File: config.mk
export PLATFORM = ihp-sg13g2
export DESIGN_NAME = sdram_read_responder
export DESIGN_NICKNAME = d
export VERILOG_FILES = /design/src/rtl/sdram_rd_pkg.sv /design/src/rtl/sync_fifo.sv /design/src/rtl/sdram_read_responder.sv
export SDC_FILE = /design/constraint.sdc
export NUM_CORES = 1
export LEC_CHECK = 0
export ABC_CLOCK_PERIOD_IN_PS = 1500
export BUFFER_PORTS_ARGS = -buffer_cell sg13g2_buf_4
export CORE_MARGIN = 24
export CORE_UTILIZATION = 36
export CTS_CLUSTER_DIAMETER = 120
export DETAILED_ROUTE_END_ITERATION = 8
export GPL_TIMING_DRIVEN = 0
export SETUP_SLACK_MARGIN = 0.2
export SYNTH_ARGS = -nofsm -noshare
export SYNTH_HDL_FRONTEND = slang
export SYNTH_SLANG_ARGS = --single-unit
File: constraint.sdc
create_clock -name SDRAM_CLK -period 1.5 [get_ports SDRAM_CLK]
set_clock_uncertainty 0.1 [all_clocks]
set_input_delay 0.15 -clock SDRAM_CLK [delete_from_list [all_inputs] [get_ports SDRAM_CLK]]
set_output_delay 0.15 -clock SDRAM_CLK [all_outputs]
set_load 0.005 [all_outputs]
File: src/rtl/sdram_rd_pkg.sv
// Shared widths and the request tag type used by the SDRAM read responder.
package sdram_rd_pkg;

  localparam int ADDR_W = 24;
  localparam int DATA_W = 16;

  typedef enum logic {
    TAG_MEM  = 1'b0,
    TAG_ZERO = 1'b1
  } rd_tag_t;

endpackage

File: src/rtl/sync_fifo.sv
// Single-clock show-ahead FIFO: headData shows the oldest entry whenever empty is low.
// DEPTH must be a power of two so the pointers wrap without extra logic.
module sync_fifo #(
  parameter int WIDTH = 1,
  parameter int DEPTH = 8
) (
  input  logic                       clk,
  input  logic                       reset,
  input  logic                       push,
  input  logic [WIDTH-1:0]           pushData,
  input  logic                       pop,
  output logic [WIDTH-1:0]           headData,
  output logic [$clog2(DEPTH):0]     count,
  output logic                       empty,
  output logic                       full
);

  localparam int PTR_W = $clog2(DEPTH);

  logic [WIDTH-1:0] mem [DEPTH];
  logic [PTR_W-1:0] wrPtr;
  logic [PTR_W-1:0] rdPtr;
  logic             wrEn;
  logic             rdEn;

  assign wrEn     = push & ~full;
  assign rdEn     = pop & ~empty;
  assign empty    = (count == '0);
  assign full     = (count == (PTR_W + 1)'(DEPTH));
  assign headData = mem[rdPtr];

  // NOTE: storage is deliberately not reset; empty/count gate every read, so stale words are never seen.
  always_ff @(posedge clk) begin
    if (wrEn) mem[wrPtr] <= pushData;
  end

  // NOTE: sequential state uses non-blocking assignments so every flop samples pre-edge values.
  always_ff @(posedge clk or posedge reset) begin
    if (reset) begin
      wrPtr <= '0;
      rdPtr <= '0;
      count <= '0;
    end else begin
      if (wrEn) wrPtr <= wrPtr + PTR_W'(1);
      if (rdEn) rdPtr <= rdPtr + PTR_W'(1);
      case ({wrEn, rdEn})
        2'b10:   count <= count + (PTR_W + 1)'(1);
        2'b01:   count <= count - (PTR_W + 1)'(1);
        default: count <= count;
      endcase
    end
  end

endmodule

File: src/rtl/sdram_read_responder.sv
// In-order read responder between the LED row fetcher and the SDRAM controller's
// Avalon-MM read port; addresses beyond MEM_WORDS are answered locally with zero.
module sdram_read_responder #(
  parameter int                ADDR_W    = sdram_rd_pkg::ADDR_W,
  parameter int                DATA_W    = sdram_rd_pkg::DATA_W,
  parameter int                MAX_OUT   = 8,
  parameter logic [ADDR_W-1:0] MEM_WORDS = 24'h40_0000
) (
  input  logic                         SDRAM_CLK,
  input  logic                         reset,
  input  logic                         readReq,
  input  logic [ADDR_W-1:0]            address,
  output logic                         addressAck,
  output logic                         readDataValid,
  output logic [DATA_W-1:0]            readData,
  output logic [ADDR_W-1:0]            avm_address,
  output logic                         avm_read,
  input  logic                         avm_waitrequest,
  input  logic                         avm_readdatavalid,
  input  logic [DATA_W-1:0]            avm_readdata,
  output logic [$clog2(MAX_OUT):0]     outstanding,
  output logic                         errUnsolicited
);

  import sdram_rd_pkg::*;

  localparam int CNT_W = $clog2(MAX_OUT) + 1;

  logic              credit;
  logic              inRange;
  logic              memAccept;
  logic              memReturn;
  logic              unsolicited;
  logic              tagEmpty;
  logic              tagFull;
  logic              dataEmpty;
  logic              dataFull;
  logic              tagPop;
  logic              dataPop;
  logic              nextValid;
  logic [DATA_W-1:0] nextData;
  logic [DATA_W-1:0] dataHead;
  logic [CNT_W-1:0]  tagCount;
  logic [CNT_W-1:0]  dataCount;
  logic [CNT_W-1:0]  memTags;
  logic [CNT_W-1:0]  memPending;
  logic [0:0]        tagHeadBits;
  rd_tag_t           tagIn;
  rd_tag_t           tagHead;

  assign credit      = ~tagFull;
  assign inRange     = (address < MEM_WORDS);
  assign avm_address = address;
  assign avm_read    = readReq & credit & inRange;
  assign addressAck  = readReq & credit & (inRange ? ~avm_waitrequest : 1'b1);
  assign memAccept   = addressAck & inRange;
  assign tagIn       = inRange ? TAG_MEM : TAG_ZERO;
  assign tagHead     = rd_tag_t'(tagHeadBits);
  assign outstanding = tagCount;

  // Unmatched mem tags = mem tags still queued minus the words already waiting for them.
  assign memPending  = memTags - dataCount;
  assign memReturn   = avm_readdatavalid & (memPending != '0) & ~dataFull;
  assign unsolicited = avm_readdatavalid & (memPending == '0);

  sync_fifo #(
    .WIDTH (1),
    .DEPTH (MAX_OUT)
  ) tagFifo (
    .clk      (SDRAM_CLK),
    .reset    (reset),
    .push     (addressAck),
    .pushData (tagIn),
    .pop      (tagPop),
    .headData (tagHeadBits),
    .count    (tagCount),
    .empty    (tagEmpty),
    .full     (tagFull)
  );

  sync_fifo #(
    .WIDTH (DATA_W),
    .DEPTH (MAX_OUT)
  ) dataFifo (
    .clk      (SDRAM_CLK),
    .reset    (reset),
    .push     (memReturn),
    .pushData (avm_readdata),
    .pop      (dataPop),
    .headData (dataHead),
    .count    (dataCount),
    .empty    (dataEmpty),
    .full     (dataFull)
  );

  // NOTE: every signal driven here gets a default first, so no path can infer a latch.
  always_comb begin
    tagPop    = 1'b0;
    dataPop   = 1'b0;
    nextValid = 1'b0;
    nextData  = readData;
    if (!tagEmpty) begin
      if (tagHead == TAG_ZERO) begin
        tagPop    = 1'b1;
        nextValid = 1'b1;
        nextData  = '0;
      end else if (!dataEmpty) begin
        tagPop    = 1'b1;
        dataPop   = 1'b1;
        nextValid = 1'b1;
        nextData  = dataHead;
      end
    end
  end

  always_ff @(posedge SDRAM_CLK or posedge reset) begin
    if (reset) begin
      readDataValid  <= 1'b0;
      readData       <= '0;
      memTags        <= '0;
      errUnsolicited <= 1'b0;
    end else begin
      readDataValid  <= nextValid;
      readData       <= nextData;
      memTags        <= memTags + CNT_W'(memAccept) - CNT_W'(dataPop);
      errUnsolicited <= errUnsolicited | unsolicited;
    end
  end

endmodule

File: ihp-sg13g2_excerpts/config.mk
# Excerpt of ihp-sg13g2/config.mk
# The design's config.mk overrides what is set with ?=.
export DONT_USE_CELLS += \
sg13g2_lgcp_1 \
sg13g2_sighold \
sg13g2_slgcp_1 \
sg13g2_dfrbp_2
export IO_PLACER_V ?= Metal2
export IO_PLACER_H ?= Metal3
export MIN_ROUTING_LAYER    ?= Metal2
export MAX_ROUTING_LAYER    ?= Metal5
File: ihp-sg13g2_excerpts/tech.lef
# Excerpt of ihp-sg13g2/lef/sg13g2_tech.lef
LAYER Metal2
  TYPE ROUTING ;
  DIRECTION VERTICAL ;
  PITCH 0.48 ;
  WIDTH 0.20 ;
END Metal2
LAYER Metal3
  TYPE ROUTING ;
  DIRECTION HORIZONTAL ;
  PITCH 0.42 ;
  WIDTH 0.20 ;
END Metal3
LAYER Metal4
  TYPE ROUTING ;
  DIRECTION VERTICAL ;
  PITCH 0.48 ;
  WIDTH 0.20 ;
END Metal4
LAYER Metal5
  TYPE ROUTING ;
  DIRECTION HORIZONTAL ;
  PITCH 0.42 ;
  WIDTH 0.20 ;
END Metal5
# Excerpt of ihp-sg13g2/lef/sg13g2_stdcell.lef
SITE CoreSite
  CLASS CORE ;
  SIZE 0.48 BY 3.78 ;
END CoreSite
File: ihp-sg13g2_excerpts/setRC.tcl
# Excerpt of ihp-sg13g2/setRC.tcl
# kohm/um and pF/um, for estimates until the routed wires are extracted.
set_layer_rc -layer Metal2 -resistance 2.53519E-03 -capacitance 1.69121E-04
set_layer_rc -layer Metal3 -resistance 1.54329E-03 -capacitance 1.82832E-04
set_layer_rc -layer Metal4 -resistance 6.31424E-04 -capacitance 1.66454E-04
set_layer_rc -layer Metal5 -resistance 6.84051E-04 -capacitance 8.57431E-05
set_wire_rc -signal -resistance 2.07259E-03 -capacitance 1.73072E-04
set_wire_rc -clock -resistance 2.48603E-03 -capacitance 1.44812E-04
File: ihp-sg13g2_excerpts/cells.lib
/* An excerpt, not the whole library; the values are those that the flow read. It holds, for a
   selection of cell families, the type with the most instances after synthesis (run 1). Some cells
   of the worst setup path after synthesis (run 1) are included. Some of that path's arcs have their
   delay table, with only the index points near the path's slews and loads. Where several tables fit
   an arc's edges, the slowest sets its delay; tables that set no delay on this path are left out.
   Further tables are examples, with their first few index points only. Other cells, attributes and
   tables are omitted. */
/* ihp-sg13g2/lib/sg13g2_stdcell_typ_1p20V_25C.lib */
library (sg13g2_stdcell_typ_1p20V_25C) {
  delay_model : table_lookup;
  capacitive_load_unit (1,pf);
  leakage_power_unit : "1pW";
  time_unit : "1ns";
  voltage_unit : "1V";
  input_threshold_pct_fall : 50;
  input_threshold_pct_rise : 50;
  nom_temperature : 25;
  nom_voltage : 1.2;
  output_threshold_pct_fall : 50;
  output_threshold_pct_rise : 50;
  slew_lower_threshold_pct_fall : 20;
  slew_lower_threshold_pct_rise : 20;
  slew_upper_threshold_pct_fall : 80;
  slew_upper_threshold_pct_rise : 80;
  operating_conditions (sg13g2_stdcell_typ_1p20V_25C) {
    process : 1;
    temperature : 25;
    voltage : 1.2;
  }
  lu_table_template (TIMING_DELAY_7x7ds1) {
    variable_1 : input_net_transition;
    variable_2 : total_output_net_capacitance;
  }
  power_lut_template (passive_POWER_7x1ds1) {
    variable_1 : input_transition_time;
  }
  cell (sg13g2_buf_1) {
    area : 7.2576;
    cell_leakage_power : 110.317;
    pin (X) {
      direction : "output";
      function : "A";
    }
    pin (A) {
      direction : "input";
      capacitance : 0.00226339;
    }
  }
  cell (sg13g2_buf_8) {
    area : 23.5872;
    pin (X) {
      direction : "output";
      function : "A";
      timing () {
        related_pin : "A";
        timing_sense : positive_unate;
        timing_type : combinational;
        cell_fall (TIMING_DELAY_7x7ds1) {
          index_1 ("0.0186, 0.0966, 0.174");
          index_2 ("0.001, 0.1872, 0.312");
          values ( \
            "0.0630408, 0.128584, 0.164302", \
            "0.100198, 0.166951, 0.202729", \
            "0.124937, 0.193854, 0.229647" \
          );
        }
      }
    }
    pin (A) {
      direction : "input";
      capacitance : 0.00856578;
    }
  }
  cell (sg13g2_dfrbpq_1) {
    area : 48.9888;
    cell_leakage_power : 510.516;
    pin (Q) {
      direction : "output";
      function : "IQ";
      timing () {
        related_pin : "CLK";
        timing_sense : non_unate;
        timing_type : rising_edge;
        cell_fall (TIMING_DELAY_7x7ds1) {
          index_1 ("0.0186, 0.0966");
          index_2 ("0.001, 0.0234, 0.039");
          values ( \
            "0.154285, 0.209118, 0.243731", \
            "0.191894, 0.246853, 0.281603" \
          );
        }
      }
    }
    pin (CLK) {
      direction : "input";
      capacitance : 0.00276968;
      internal_power () {
        rise_power (passive_POWER_7x1ds1) {
          index_1 ("0.0186, 0.0966, 0.174");
          values ( \
            "0.0110468, 0.0106605, 0.0106869" \
          );
        }
      }
    }
    pin (D) {
      direction : "input";
      capacitance : 0.00141962;
    }
    pin (RESET_B) {
      direction : "input";
      capacitance : 0.00508666;
    }
    ff (IQ,IQN) {
      clear : "RESET_B'";
      clocked_on : "CLK";
      next_state : "D";
    }
  }
  cell (sg13g2_inv_1) {
    area : 5.4432;
    cell_leakage_power : 63.0032;
    pin (Y) {
      direction : "output";
      function : "!(A)";
    }
    pin (A) {
      direction : "input";
      capacitance : 0.00286745;
    }
  }
  cell (sg13g2_mux2_1) {
    area : 18.144;
    cell_leakage_power : 246.339;
    pin (X) {
      direction : "output";
      function : "(!S*A0)+(S*A1)";
      timing () {
        related_pin : "S";
        timing_sense : negative_unate;
        timing_type : combinational;
        when : "(A0 * !A1)";
        cell_fall (TIMING_DELAY_7x7ds1) {
          index_1 ("0.0186, 0.0966");
          index_2 ("0.001, 0.0234");
          values ( \
            "0.138607, 0.204684", \
            "0.171992, 0.237997" \
          );
        }
      }
    }
    pin (A0) {
      direction : "input";
      capacitance : 0.00278055;
    }
    pin (A1) {
      direction : "input";
      capacitance : 0.00288461;
    }
    pin (S) {
      direction : "input";
      capacitance : 0.00505031;
    }
  }
  cell (sg13g2_nand2b_2) {
    area : 14.5152;
    pin (Y) {
      direction : "output";
      function : "!(!A_N*B)";
      timing () {
        related_pin : "A_N";
        timing_sense : positive_unate;
        timing_type : combinational;
        cell_fall (TIMING_DELAY_7x7ds1) {
          index_1 ("0.0186, 0.0966");
          index_2 ("0.001, 0.0468, 0.078");
          values ( \
            "0.0842136, 0.188233, 0.254974", \
            "0.122387, 0.226631, 0.293458" \
          );
        }
      }
    }
    pin (A_N) {
      direction : "input";
      capacitance : 0.00219968;
    }
    pin (B) {
      direction : "input";
      capacitance : 0.00561566;
    }
  }
  cell (sg13g2_nand4_1) {
    area : 10.8864;
    pin (Y) {
      direction : "output";
      function : "!(A*B*C*D)";
      timing () {
        related_pin : "B";
        timing_sense : negative_unate;
        timing_type : combinational;
        cell_rise (TIMING_DELAY_7x7ds1) {
          index_1 ("0.0186, 0.0966");
          index_2 ("0.001, 0.0234, 0.039");
          values ( \
            "0.0312434, 0.0946567, 0.137975", \
            "0.059887, 0.138172, 0.182566" \
          );
        }
      }
    }
    pin (A) {
      direction : "input";
      capacitance : 0.00287103;
    }
    pin (B) {
      direction : "input";
      capacitance : 0.00301034;
    }
    pin (C) {
      direction : "input";
      capacitance : 0.00302907;
    }
    pin (D) {
      direction : "input";
      capacitance : 0.00299934;
    }
  }
  cell (sg13g2_nor3_2) {
    area : 16.3296;
    pin (Y) {
      direction : "output";
      function : "!(A+B+C)";
      timing () {
        related_pin : "C";
        timing_sense : negative_unate;
        timing_type : combinational;
        cell_rise (TIMING_DELAY_7x7ds1) {
          index_1 ("0.0186, 0.0966, 0.174");
          index_2 ("0.001, 0.0468");
          values ( \
            "0.0462979, 0.253526", \
            "0.0695274, 0.282839", \
            "0.0837911, 0.313448" \
          );
        }
      }
    }
    pin (A) {
      direction : "input";
      capacitance : 0.00575969;
    }
    pin (B) {
      direction : "input";
      capacitance : 0.0057518;
    }
    pin (C) {
      direction : "input";
      capacitance : 0.00557185;
    }
  }
  cell (sg13g2_xnor2_1) {
    area : 14.5152;
    cell_leakage_power : 194.767;
    pin (Y) {
      direction : "output";
      function : "!(A^B)";
      timing () {
        related_pin : "A";
        timing_sense : positive_unate;
        timing_type : combinational;
        when : "B";
        cell_fall (TIMING_DELAY_7x7ds1) {
          index_1 ("0.0186, 0.0966");
          index_2 ("0.001, 0.0234, 0.039");
          values ( \
            "0.071193, 0.16795, 0.232227", \
            "0.106734, 0.203694, 0.26812" \
          );
        }
      }
    }
    pin (A) {
      direction : "input";
      capacitance : 0.00562179;
    }
    pin (B) {
      direction : "input";
      capacitance : 0.00508831;
    }
  }
}
Word level (Yosys, flattened, before mapping)
Memories as Yosys holds them, arrays and structs flattened.
Index checks and enable logic that the tools add are counted.
{"block": "op_classes", "n_addsub": 11, "n_bitwise": 17, "reduce_logical": 7, "order_cmp": 1, "n_eq_ne": 7, "n_mux": 15}
{"op": "16-bit 2-to-1 mux", "n": 2}
{"op": "24-bit by 23-bit < comparator with 1-bit output (second input constant)", "n": 1}
{"op": "4-bit one-hot mux with 2 select lines", "n": 2}
{"op": "3-bit by 1-bit adder with 3-bit output (second input constant)", "n": 4}
{"op": "4-bit logical NOT", "n": 3}
{"op": "1-bit AND", "n": 11}
{"op": "1-bit 2-to-1 mux", "n": 11}
{"op": "4-bit by 1-bit adder with 4-bit output (second input constant)", "n": 2}
{"op": "4-bit == test (second input constant)", "n": 2}
{"op": "4-bit by 1-bit subtractor with 4-bit output (second input constant)", "n": 2}
{"op": "1-bit NOT", "n": 5}
{"op": "4-bit by 1-bit adder with 4-bit output", "n": 1}
{"op": "2-bit by 1-bit == test with 1-bit output (second input constant)", "n": 2}
{"op": "2-bit == test (second input constant)", "n": 2}
{"op": "2-bit nonzero test", "n": 2}
{"op": "4-bit nonzero test", "n": 1}
{"op": "4-bit by 1-bit subtractor with 4-bit output", "n": 1}
{"op": "4-bit subtractor", "n": 1}
{"op": "2-bit by 1-bit inequality test with 1-bit output (second input constant)", "n": 1}
{"op": "2-bit AND reduction", "n": 1}
{"op": "1-bit bitwise OR", "n": 1}
{"block": "word_totals", "regBits": 42, "out_inout_bits": 48, "elab_cells": 70, "n_memories": 2, "ram_bits": 136, "in_bits": 45}
{"name": "dataFifo.mem", "depth": 8, "width": 16, "read_ports": 1, "rd_ports_with_merged_regs": 0, "wr": 1, "line": "sync_fifo.sv:20", "source": "logic [WIDTH-1:0] mem [DEPTH];"}
{"name": "tagFifo.mem", "depth": 8, "width": 1, "read_ports": 1, "rd_ports_with_merged_regs": 0, "wr": 1, "line": "sync_fifo.sv:20"}

Logic depth before layout (Yosys ltp)
Gate-level depths: netlist (run 1).
{"block": "logic_depth", "depth_word": 7, "mapped_depth": 11, "mapped_depth_nobuf": 7}

Modules after synthesis
A second synthesis (run 1) with hierarchy kept.
{"block": "hier_totals", "cells_unflattened": 623, "hier_area_um2": 15595.9}
{"module": "sync_fifo (dataFifo)", "area_per_inst_um2": 11964.1, "instances": 1, "seq_area_each_um2": 6760.5, "cells_per_inst": 421}
{"module": "sdram_read_responder", "area_per_inst_um2": 1944.4, "instances": 1, "seq_area_each_um2": 1077.8, "cells_per_inst": 116}
{"module": "sync_fifo (tagFifo)", "area_per_inst_um2": 1687.4, "instances": 1, "seq_area_each_um2": 881.8, "cells_per_inst": 86}

Worst setup path after synthesis (run 1)
Ideal clock, no wire load.
{"block": "synth_timing", "kind": "register to register", "startpoint": "reg dataFifo.count[0]", "endpoint": "mem dataFifo.mem[0][10] (netlist bit)", "path_stages_with_launch": 11, "path_buffers": 4, "slack_ps": 75, "period_less_slack_ps": 1425, "setup_time_ps": 122, "t_arrival_ps": 1202, "t_required_ps": 1278, "cell_sequence": "dfrbpq_1 -> buf_8 -> xnor2_1 -> nand4_1 -> nand4_1 -> buf_4 -> nand2b_2 -> nor3_2 -> buf_8 -> buf_8 -> mux2_1"}
{"block": "synth_between", "elab_chain_len": 7, "elab_cells_between_ends": 9, "classes_between": "1 x add/sub; 1 x eq/ne; 2 x mux; 4 x bitwise; 1 x reduce/logical"}
{"element": "start: declaration", "line": "sync_fifo.sv:13", "source": "output logic [$clog2(DEPTH):0] count,"}
{"element": "start signal: assignment", "line": "sync_fifo.sv:47", "source": "2'b10: count <= count + (PTR_W + 1)'(1);"}
{"element": "start signal: assignment", "line": "sync_fifo.sv:48", "source": "2'b01: count <= count - (PTR_W + 1)'(1);"}
{"element": "start signal: assignment", "line": "sync_fifo.sv:49", "source": "default: count <= count;"}
{"element": "4-bit subtractor", "line": "sdram_read_responder.sv:62", "source": "assign memPending = memTags - dataCount;"}
{"element": "4-bit nonzero test", "line": "sdram_read_responder.sv:63", "source": "assign memReturn = avm_readdatavalid & (memPending != '0) & ~dataFull;"}
{"element": "1-bit AND (2 in a row)", "line": "sdram_read_responder.sv:63"}
{"element": "1-bit AND (*)", "line": "sync_fifo.sv:26", "source": "assign wrEn = push & ~full;"}
{"element": "1-bit 2-to-1 mux (*)", "line": "sync_fifo.sv:34", "source": "if (wrEn) mem[wrPtr] <= pushData;"}
{"element": "1-bit 2-to-1 mux (not written as such) (*)", "line": "sync_fifo.sv:34"}
{"element": "end: declaration", "line": "sync_fifo.sv:20"}
Mark *: on every way between the ends. The rest lies on a longest branch, timed or not.

Worst setup path after layout (run 1)
{"block": "layout_timing", "startpoint": "reg memTags[0]", "endpoint": "reg errUnsolicited"}
{"block": "layout_between", "elab_chain_len": 4}
{"element": "start: declaration", "line": "sdram_read_responder.sv:45", "source": "logic [CNT_W-1:0] memTags;"}
{"element": "start signal: assignment", "line": "sdram_read_responder.sv:125", "source": "memTags <= memTags + CNT_W'(memAccept) - CNT_W'(dataPop);"}
{"element": "4-bit subtractor", "line": "sdram_read_responder.sv:62"}
{"element": "4-bit logical NOT", "line": "sdram_read_responder.sv:64", "source": "assign unsolicited = avm_readdatavalid & (memPending == '0);"}
{"element": "1-bit AND", "line": "sdram_read_responder.sv:64"}
{"element": "1-bit bitwise OR", "line": "sdram_read_responder.sv:126", "source": "errUnsolicited <= errUnsolicited | unsolicited;"}
{"element": "end signal: assignment", "line": "sdram_read_responder.sv:126"}
{"element": "end: declaration", "line": "sdram_read_responder.sv:22", "source": "output logic errUnsolicited"}
No other way between the ends.
A chain may end at the register's enable or synchronous reset.

The excerpt's cells in the synthesized netlist (run 1)
{"lib_cell": "dfrbpq_1", "n": 178, "area_um2": 8720.0}
{"lib_cell": "mux2_1", "n": 148, "area_um2": 2685.3}
{"lib_cell": "buf_1", "n": 53, "area_um2": 384.7}
{"lib_cell": "inv_1", "n": 23, "area_um2": 125.2}
{"lib_cell": "xnor2_1", "n": 19, "area_um2": 275.8}
{"lib_cell": "buf_8", "n": 13, "area_um2": 306.6}
{"lib_cell": "nand4_1", "n": 5, "area_um2": 54.4}
{"lib_cell": "nor3_2", "n": 4, "area_um2": 65.3}
{"lib_cell": "nand2b_2", "n": 1, "area_um2": 14.5}
{"lib_cell": "types not in the excerpt (27)", "n": 181, "area_um2": 2844.5}
{"lib_cell": "total", "n": 625, "area_um2": 15476.4}

Worst setup path after synthesis (run 1), arc by arc
Ideal clock, no wire load.
{"block": "synth_path_start", "kind": "register to register", "launch_clock_arrival_ns": 0.0000}
{"lib_cell": "dfrbpq_1", "arc": "CLK -> Q", "edge_in_out": "rise -> fall", "input_transition_ns": 0.0000, "load_cap_pF": 0.0084, "cell_delay_ns": 0.1635}
{"lib_cell": "buf_8", "arc": "A -> X", "edge_in_out": "fall -> fall", "input_transition_ns": 0.0358, "load_cap_pF": 0.0274, "cell_delay_ns": 0.0806}
{"lib_cell": "xnor2_1", "arc": "A -> Y", "edge_in_out": "fall -> fall", "input_transition_ns": 0.0264, "load_cap_pF": 0.0083, "cell_delay_ns": 0.1062}
{"lib_cell": "nand4_1", "arc": "B -> Y", "edge_in_out": "fall -> rise", "input_transition_ns": 0.0690, "load_cap_pF": 0.0031, "cell_delay_ns": 0.0567}
{"lib_cell": "nand4_1", "arc": "D -> Y", "edge_in_out": "rise -> fall", "input_transition_ns": 0.0447, "load_cap_pF": 0.0036, "cell_delay_ns": 0.1120}
{"lib_cell": "buf_4", "arc": "A -> X", "edge_in_out": "fall -> fall", "input_transition_ns": 0.0799, "load_cap_pF": 0.0180, "cell_delay_ns": 0.1038}
{"lib_cell": "nand2b_2", "arc": "A_N -> Y", "edge_in_out": "fall -> fall", "input_transition_ns": 0.0307, "load_cap_pF": 0.0216, "cell_delay_ns": 0.1370}
{"lib_cell": "nor3_2", "arc": "C -> Y", "edge_in_out": "fall -> rise", "input_transition_ns": 0.0807, "load_cap_pF": 0.0087, "cell_delay_ns": 0.1005}
{"lib_cell": "buf_8", "arc": "A -> X", "edge_in_out": "rise -> rise", "input_transition_ns": 0.0990, "load_cap_pF": 0.0393, "cell_delay_ns": 0.1097}
{"lib_cell": "buf_8", "arc": "A -> X", "edge_in_out": "rise -> rise", "input_transition_ns": 0.0362, "load_cap_pF": 0.0510, "cell_delay_ns": 0.0840}
{"lib_cell": "mux2_1", "arc": "S -> X", "edge_in_out": "rise -> fall", "input_transition_ns": 0.0392, "load_cap_pF": 0.0014, "cell_delay_ns": 0.1487}
{"block": "synth_path_end", "t_arrival_ns": 1.2025, "t_required_ns": 1.2779, "slack_ns": 0.0754}

==> results.yml, run 1 <==
floorplan:
  die_x_um: 255
  die_y_um: 255
  io_pins: 93
  core_area_um2: 42200
  initial_core_util_pct: 36.7
  tap_cells: 0
  rows: 54
  dieArea_um2: 65200
drt:
  ant_nets: 0
  avgRoutedWirePerCell_um: 32.1
  wirelength_um: 33100
  route.vias.total: 5760
  drc: 0
  via_per_inst: 5.59
  dr.first_iter.drc_count: 280
  drt-pass1-iter-count: 4
finish:
  stdcell_count: 1031
  nets: 1064
  syn_to_final_growth_pct: 42.4
  final_core_util_pct: 52.2
  drive_above_1_share_pct: 24.9
  final_common_cell: "dfrbpq_1"
  n_antenna_cell: 0
  most-common-layout-cells: "177 x dfrbpq_1, 147 x mux2_1, 136 x tiehi, 108 x buf_1, 73 x buf_8"
  nFillCells: 2166
worst_setup_path:
  cpMostUsedCell: "buf_1"
  crit_type: "register to register"
  crit_path_max_incr_delay_ps: 180
  path_cells: "buf_8 > xnor2_1 > buf_1 > buf_1 > buf_1 > buf_1 > buf_2 > buf_2 > buf_1 > buf_1 > buf_1 > buf_1 > buf_1 > buf_1 > buf_2 > and4_1 > a21o_1"
  cp-start-kind: "register"
  path_max_fanout: 3
  cp_slowest_cell: "dfrbpq_2"
  cp.required_ps: 1660
  end_kind: "register"
  arrival_ps: 1980
clocking:
  cts_root_buf: "buf_8"
  htree_levels: 5
  insertion_delay_ps: 370
  cts-buffers-inserted: 49
  cts_tree: "done"
  cts.sinks: 178
  clockBufferDepth: 3
  clk_pin_slew_ps: 30
pwr:
  p_total_mw: 24.7
  sequentialPowerShare_pct: 42.7
  intPower_mw: 18.9
  power.density_nw_per_um2: 1120
  p_switching_mw: 5.79
  p_leak_nw: 1490
  p_comb_share_pct: 38.0
  vdd_ir_drop_max_mv: 13.8
  swShare_pct: 23.5
  power_frac_clock_pct: 19.3
global_route:
  antenna_found_initial: 0
  grt_use_total_pct: 6.67
  grt-ovfl-total: 0
  grt_pass1_wl_um: 48100
  grt_max_degree: 17
  grt_pass1_vias: 6067
synth:
  synth_cells: 625
  synthFlopType: "dfrbpq_1"
  ys_seq_area_share_pct: 56.3
  ys_ff_latch: 178
  synth_area_um2: 15500
  avgSynthCellArea_um2: 24.8
  synth_warnings: 1
  synth_cell_type_count: 36
run:
  maxCapViolCount: 0
placement:
  portBuffers: 54
  dpl.hpwl_um: 21300
  gp_congestion: 0.535
  placed_cells: 845
sta:
  worst-slew-pin-transition_ps: 356
  drv_slew: 0
  drv_fanout: 1
  holdWs_ps: 36.5
  fmax_mhz: 548
  grt_setup_unrepaired: "yes"
  setup_ws_ps: -324
  slew_headroom_pct: 85.8
  finalCriticalPeriod_ps: 1820
  finalSetupViolCount: 157
  period_share_pct: 122
  hold_viol_final: 0
run_status:
  violations: "fanout limit, setup timing"
  outcome: "complete, but fails checks"
hold_path:
  holdCritPathClass: "input pin to register"
-- power groups by stage --
stage | registers, mW | logic [mW] | clock network (mW)
final | 10.5 | 9.37 | 4.76
after global placement | 10.5 | 6.39 | 0
after global routing | 10.7 | 10.0 | 5.00
after detailed placement | 10.6 | 6.69 | 0
after CTS | 10.5 | 8.74 | 4.79
after floorplan | 10.3 | 5.10 | 0
-- what timing repair did --
item	CTS	global route
hold buffers	18	0
endpoints found under the hold margin	130	0
setup buffers	83	22
gates cloned	0	0
endpoints found under the setup margin	177	180
resized for setup	136	57
pin swaps	22	24
-- through the flow --
step	TNS, ps	cell area, µm²	setup WS (ps)
global placement	-12520	17400	-219
floorplan	0	16600	79.1
CTS	-8370	21500	-129
global route	-35230	22000	-335
finish	-19460	22000	-324
detailed placement	-36540	17600	-542
-- flip-flops by register name, indices dropped and copies added (netlist names) --
register,flops
dataFifo.mem,128
readData,16
tagFifo.mem,8
dataFifo.count,4
memTags,4
tagFifo.count,4
dataFifo.rdPtr,3
dataFifo.wrPtr,3
tagFifo.rdPtr,3
tagFifo.wrPtr,3
errUnsolicited,1
readDataValid,1
-- cells in the mapped netlist, drive strengths merged, types with 12 or more instances --
library cell  count  area, µm²
dfrbpq          178       8720
nor2             15        112
nand2            16        116
mux2            148       2690
mux4             34       1300
nor3             13        147
nand3            14        127
inv              24        136
o21ai            14        127
a22oi            12        130
xnor2            19        276
buf              86       1020
-- final timing paths --
kind                                          start                        to  slack, ps  depth (start not counted)
max                            memTags[0]$_DFF_PP0_  errUnsolicited$_DFF_PP0_       -320                         17
min                                     address[22]  tagFifo.mem[6]$_DFFE_PP_         40                          3
max reg2reg                    memTags[0]$_DFF_PP0_  errUnsolicited$_DFF_PP0_       -320                         17
min reg2reg                tagFifo.mem[5]$_DFFE_PP_  tagFifo.mem[5]$_DFFE_PP_        180                          2
max in group asynchronous                     reset   readDataValid$_DFF_PP0_        440                          6
min in group asynchronous                     reset   readData[7]$_DFFE_PP0P_         80                          3
-- per-layer routing --
layer / up-vias / GRT usage, % / part of all wire, % / routed length [µm]
Metal1: 3051 / - / - / -
Metal2: 2622 / 15.6 / 51 / 17000
Metal3: 87 / 11.4 / 47 / 15500
Metal4: 0 / 0.0999 / 1.8 / 585
Metal5: - / 0 / 0 / 0
-- layout make-up --
class                           instances  area [µm²]  area share, %
Buffer                                 86        1320           5.98
Clock buffer                           49        1500           6.83
Sequential cell                       178        8720           39.6
Timing Repair Buffer                  208        3550           16.1
Multi-Input combinational cell        336        5730           26.0
Inverter                               24         143          0.651
Tie cell                              136         987           4.48
Clock inverter                         14        76.2          0.346
-- cells by family after synthesis --
family,after synthesis,synth area share [%]
simple gates,94,5.77
other cells,1,0.0469
mux,182,25.7
compound gates,35,2.31
flops,178,56.3
xor+xnor,25,2.34
buf+inv,110,7.47
-- critical path: cells and delay by family, from the launching register on --
family                 cells  cell delay [ps]
flip-flops                 1              180
AND/OR/NAND/NOR            1              130
AO/OA/AOI/OAI              1              100
XOR/XNOR                   1              160
buffers and inverters     14             1040
(Power assumes the default switching activity.)
==> run 2: changes to the inputs <==
--- a/config.mk
+++ b/config.mk
@@ -15,4 +15,5 @@
 export SETUP_SLACK_MARGIN = 0.2
 export SYNTH_ARGS = -nofsm -noshare
 export SYNTH_HDL_FRONTEND = slang
+export SYNTH_HIERARCHICAL = 1
 export SYNTH_SLANG_ARGS = --single-unit
==> run 2 against run 1 <==
The flow still finishes with violations (fanout limit, setup timing). Register-to-register slack gained 60 ps. Flip-flop and latch count did not move. Global-route usage decreased by 0.27 points. Largest power group unchanged.
==> results.yml, run 2 <==
drt:
  via_per_inst: 5.64
  route.vias.total: 5729
  dr.first_iter.drc_count: 223
  wirelength_um: 32500
  ant_nets: 0
  avgRoutedWirePerCell_um: 32.0
  wl_metal4_um: 207
  drc: 0
  drt-pass1-iter-count: 4
  wl_metal3_um: 14900
  metal2_length_um: 17400
finish:
  reg_top3: "dataFifo/mem: 128 flops, readData: 16 flops, tagFifo/mem: 8 flops"
  drive_above_1_share_pct: 25.4
  syn_to_final_growth_pct: 42.5
  n_antenna_cell: 0
  nets: 1049
  largest_reg_flops: 128
  stdcell_count: 1016
  most-common-layout-cells: "167 x dfrbpq_1, 156 x mux2_1, 136 x tiehi, 100 x buf_1, 66 x buf_8"
  final_common_cell: "dfrbpq_1"
  postLayoutCellArea_um2: 22200
  top_register: "dataFifo/mem"
  final_core_util_pct: 52.4
  nFillCells: 2162
run:
  maxCapViolCount: 0
synth:
  synth_warnings: 5
  ys_top_cells_by_count: "178 x dfrbpq_1, 156 x mux2_1, 48 x buf_1"
  avgSynthCellArea_um2: 25.0
  synth_cell_type_count: 38
  ys_seq_area_share_pct: 55.9
  synth_area_um2: 15600
  synthTopCellsByArea: "dfrbpq_1 56%, mux2_1 18%, mux4_1 8.3%"
  synth_most_common_cell: "dfrbpq_1"
  ys_ff_latch: 178
  synth_top_area_share_pct: 55.9
  synth_cells: 623
  yosysTopAreaCell: "dfrbpq_1"
  synthFlopType: "dfrbpq_1"
floorplan:
  core_area_um2: 42400
  die_y_um: 256
  tap_cells: 0
  io_pins: 93
  initial_core_util_pct: 36.8
  dieArea_um2: 65600
  rows: 54
  die_x_um: 256
run_status:
  outcome: "complete, but fails checks"
  violations: "fanout limit, setup timing"
worst_setup_path:
  path_max_fanout: 4
  crit_path_max_incr_delay_ps: 240
  cp-start-kind: "register"
  cp_slowest_cell: "mux4_1"
  timing.rr.start: "tagFifo/rdPtr[1]$_DFFE_PP0P_"
  path_cells: "mux4_1 > mux2_1 > buf_1 > inv_1 > a21o_1 > buf_8 > buf_16 > buf_16 > inv_16 > nand3b_1 > inv_1 > buf_1 > nor2_1 > a22oi_1"
  startpoint: "tagFifo/rdPtr[1]$_DFFE_PP0P_"
  end_kind: "register"
  arrival_ps: 1910
  crit_type: "register to register"
  cp.required_ps: 1650
clocking:
  htree_levels: 5
  clk_pin_slew_ps: 30
  cts.sinks: 178
  cts_tree: "done"
  cts-buffers-inserted: 49
  cts_root_buf: "buf_8"
  clockBufferDepth: 3
  insertion_delay_ps: 380
global_route:
  antenna_found_initial: 0
  grt_use_total_pct: 6.41
  grt_pass1_vias: 6123
  grt-ovfl-total: 0
  grt_pass1_wl_um: 46700
  grt_max_degree: 17
hold_path:
  hold_start: "readReq"
  holdCritPathClass: "input pin to register"
sta:
  grt_setup_unrepaired: "yes"
  finalSetupViolCount: 164
  fmax_mhz: 567
  worst-slew-pin-transition_ps: 339
  drv_fanout: 1
  finalCriticalPeriod_ps: 1760
  drv_slew: 0
  slew_headroom_pct: 86.5
  setup_ws_ps: -263
  hold_viol_final: 0
  period_share_pct: 118
placement:
  placed_cells: 839
  portBuffers: 54
  gp_congestion: 0.516
  placed_cell_area_um2: 17900
  pre_cts_slack_ps: -930
  dpl.hpwl_um: 20800
pwr:
  p_leak_nw: 1500
  power.density_nw_per_um2: 1140
  vdd_ir_drop_max_mv: 24.5
-- run 2: cell count changes after synthesis, moves of 4 or more --
cell / delta
xnor2_1: -6
nor2b_1: -4
o21ai_1: -7
nand2_1: -6
nand2b_1: +5
buf_1: -5
a21oi_1: +4
mux2_1: +8
and3_1: -5
a22oi_1: +6
inv_1: +10
nor2_1: -8
-- run 2: path summary, 6_finish.rpt --
check / end / slack, ps / cells past startpoint
max in group asynchronous: readData[7]$_DFFE_PP0P_ / 550 / 4
min in group asynchronous: tagFifo/wrPtr[0]$_DFFE_PP0P_ / 320 / 3
min: memTags[0]$_DFF_PP0_ / 80 / 5
min reg2reg: memTags[3]$_DFF_PP0_ / 190 / 1
max: tagFifo/count[1]$_DFFE_PP0P_ / -260 / 14
max reg2reg: tagFifo/count[1]$_DFFE_PP0P_ / -260 / 14
-- run 2: layout make-up --
type	count	area (µm²)	area share (%)
Sequential cell	178	8740	39.3
Multi-Input combinational cell	330	5760	25.9
Timing Repair Buffer	196	3660	16.5
Clock buffer	49	1500	6.77
Buffer	78	1250	5.62
Tie cell	136	987	4.44
Inverter	35	243	1.09
Clock inverter	14	76.2	0.343
-- run 2: cell families (layout without fill, tap and decap cells) --
family | after synthesis | count (layout) | share of synthesized area (%)
buffers and inverters | 113 | 372 | 7.77
AO/OA/AOI/OAI | 40 | 40 | 2.72
XOR/XNOR | 22 | 22 | 2.05
multiplexers | 190 | 190 | 26.5
AND/OR/NAND/NOR | 78 | 78 | 5.00
other | 2 | 136 | 0.0931
flip-flops | 178 | 178 | 55.9
-- run 2: critical path, delay by kind of cell, from the launching register on --
family	cells	cell delay, ps
muxes	2	380
AOI/OAI and AO/OA	2	200
and+or+nand+nor	2	180
DFF	1	230
buffers and inverters	8	530
-- run 2: power by group --
group	switching [mW]	total, mW	internal (mW)
clock	1.58	4.78	3.19
combinational	3.43	10.1	6.65
sequential	0.849	10.5	9.66
-- run 2: per-layer routing --
metal	track usage (%)	share of wire [%]
Metal5	0	0
Metal3	11.1	46
Metal2	14.8	54
Metal4	0	0.64
-- run 2: through the flow --
step	hold WS [ps]	total power [mW]	TNS, ps
2_1_floorplan	170	15.7	-18.1
3_3_place_gp	178	17.1	-5390
3_5_place_dp	182	17.4	-57110
4_1_cts	18.2	24.5	-13180
5_1_grt	67.2	26.4	-35380
6_report	75.1	25.4	-20870
-- run 2: timing repair --
action	4_1_cts	5_1_grt
cloned	0	0
hold buffers	21	0
setup endpoints to repair	178	178
setup buffers	67	26
pin swaps	36	26
resized for setup	154	33
endpoints found under the hold margin	137	0
==> run 3: changes to the inputs <==
--- a/config.mk
+++ b/config.mk
@@ -12,6 +12,8 @@
 export CTS_CLUSTER_DIAMETER = 120
 export DETAILED_ROUTE_END_ITERATION = 8
 export GPL_TIMING_DRIVEN = 0
+export RECOVER_POWER = 100
+export REMOVE_ABC_BUFFERS = 1
 export SETUP_SLACK_MARGIN = 0.2
 export SYNTH_ARGS = -nofsm -noshare
 export SYNTH_HDL_FRONTEND = slang
==> run 3 against run 2 <==
The flow still finishes with violations (fanout limit, setup timing). Die area unchanged. Sequential share of layout area up 2.1 points. Count of clock-buffer cells in the layout unchanged. Via count down 3.2%. Cell count down 5.5%. Critical path type unchanged. Largest power group unchanged.
==> results.yml, run 3 (synthesized netlist as in run 2, its figures left out) <==
sta:
  finalSetupViolCount: 150
  drv_slew: 0
  fmax_mhz: 592
  period_share_pct: 113
  finalCriticalPeriod_ps: 1690
  setup_ws_ps: -189
  grt_setup_unrepaired: "yes"
  setup_tns_ps: -13910
  hold_viol_final: 0
  worst-slew-pin-transition_ps: 305
  drv_fanout: 1
  slew_headroom_pct: 87.8
floorplan:
  core_area_um2: 42400
  io_pins: 93
  initial_core_util_pct: 36.8
  rows: 54
  tap_cells: 0
  dieArea_um2: 65600
  die_y_um: 256
  die_x_um: 256
global_route:
  grt_use_total_pct: 5.92
  antenna_found_initial: 0
  grt_pass1_wl_um: 43500
  grt_pass1_vias: 5758
  grt-ovfl-total: 0
  grt_max_degree: 17
worst_setup_path:
  arrival_ps: 1840
  r2r-end: "dataFifo/mem[1][14]$_DFFE_PP_"
  startpoint: "dataFifo/count[0]$_DFFE_PP0P_"
  end_kind: "register"
  reg2regPathDepth: 11
  cp.required_ps: 1650
  timing.rr.start: "dataFifo/count[0]$_DFFE_PP0P_"
  crit_type: "register to register"
  rrSetupSlack_ps: -190
  cp-start-kind: "register"
  path_max_fanout: 6
finish:
  postLayoutCellArea_um2: 21100
  largest_reg_flops: 128
  reg_top3: "dataFifo/mem: 128 flops, readData: 16 flops, tagFifo/mem: 8 flops"
  nets: 993
  syn_to_final_growth_pct: 35.2
  stdcell_count: 960
  final_common_cell: "dfrbpq_1"
  drive_above_1_share_pct: 22.3
  n_antenna_cell: 0
  nFillCells: 2204
  top_register: "dataFifo/mem"
  most-common-layout-cells: "171 x dfrbpq_1, 156 x mux2_1, 136 x tiehi, 70 x buf_1, 67 x buf_8"
hold_path:
  hold_start: "readReq"
  hold_depth: 5
  holdCritPathClass: "input pin to register"
  hold_end: "memTags[0]$_DFF_PP0_"
run_status:
  outcome: "complete, but fails checks"
  violations: "fanout limit, setup timing"
clocking:
  clockBufferDepth: 3
  insertion_delay_ps: 370
  clk_pin_slew_ps: 30
  cts_root_buf: "buf_8"
  cts-buffers-inserted: 49
  cts_tree: "done"
  cts.sinks: 178
  htree_levels: 5
drt:
  drc: 0
  drt-pass1-iter-count: 4
  dr.first_iter.drc_count: 298
  via_per_inst: 5.77
  avgRoutedWirePerCell_um: 31.5
  route.vias.total: 5543
  ant_nets: 0
  wirelength_um: 30200
placement:
  dpl.hpwl_um: 19500
  placed_cells: 773
  portBuffers: 48
  gp_congestion: 0.492
  placed_cell_area_um2: 16600
pwr:
  p_total_mw: 24.0
  power.density_nw_per_um2: 1140
  vdd_ir_drop_max_mv: 17.7
  p_leak_nw: 1540
run:
  maxCapViolCount: 0
## run 3: cell count changes in the layout (fill, tap and decap cells not counted), sizes merged
cell         before  now
buf             302  230
dlygate4sd3      21   20
dlygate4sd2       0   17
## run 3: final cells by class
cell class | count | area [µm²] | share of cell area [%]
tie cells | 136 | 987 | 4.68
clock buffers | 49 | 1500 | 7.13
inverters | 35 | 218 | 1.03
flip-flops and latches | 178 | 8730 | 41.4
multi-input cells | 330 | 5770 | 27.4
clock inverters | 14 | 76.2 | 0.361
repair buffers | 218 | 3800 | 18.0
## run 3: worst max path at each step
stage | slack [ps] | to
2_1_floorplan | -690 | dataFifo/mem[4][0]$_DFFE_PP_
3_3_place_gp | -1740 | dataFifo/mem[6][10]$_DFFE_PP_
3_5_place_dp | -1080 | dataFifo/mem[7][5]$_DFFE_PP_
4_1_cts | -100 | dataFifo/mem[3][11]$_DFFE_PP_
5_1_grt | -280 | dataFifo/mem[1][14]$_DFFE_PP_
6_report | -190 | dataFifo/mem[1][14]$_DFFE_PP_
## run 3: worst max-delay path: stages, from the launching register on
cell      delay (ps)
dfrbpq_2         230
xor2_1           160
nor4_2            80
nor3_2           140
buf_8            120
nand2b_2          70
nor2_2            60
nand3_1          200
buf_1            130
buf_1             70
buf_2             90
mux2_1           130
## run 3: report_power, final
group / total (mW) / switching (mW) / internal [mW]
combinational: 8.71 / 2.99 / 5.72
clock: 4.74 / 1.55 / 3.19
sequential: 10.6 / 0.923 / 9.65
## run 3: through the flow
stage,hold WS [ps],utilization [%],worst slack [ps]
floorplan,170,-,-688
global placement,178,38.3,-1740
detailed placement,180,39.1,-1080
CTS,-108,48.6,-103
global route,37.1,49.7,-283
finish,49.3,49.7,-189
## run 3: timing repair
| action | 4_1_cts | 5_1_grt |
|---|---|---|
| hold buffers | 19 | 1 |
| setup endpoints to repair | 179 | 177 |
| hold endpoints to repair | 136 | 8 |
| pin swaps | 21 | 21 |
| gates resized for setup | 195 | 31 |
| setup buffers | 75 | 29 |
## run 3: metal layers
metal | routed length (µm) | GRT usage (%)
Metal4 | 407 | 0
Metal2 | 16200 | 14.0
Metal3 | 13600 | 10.0
Metal5 | 0 | 0
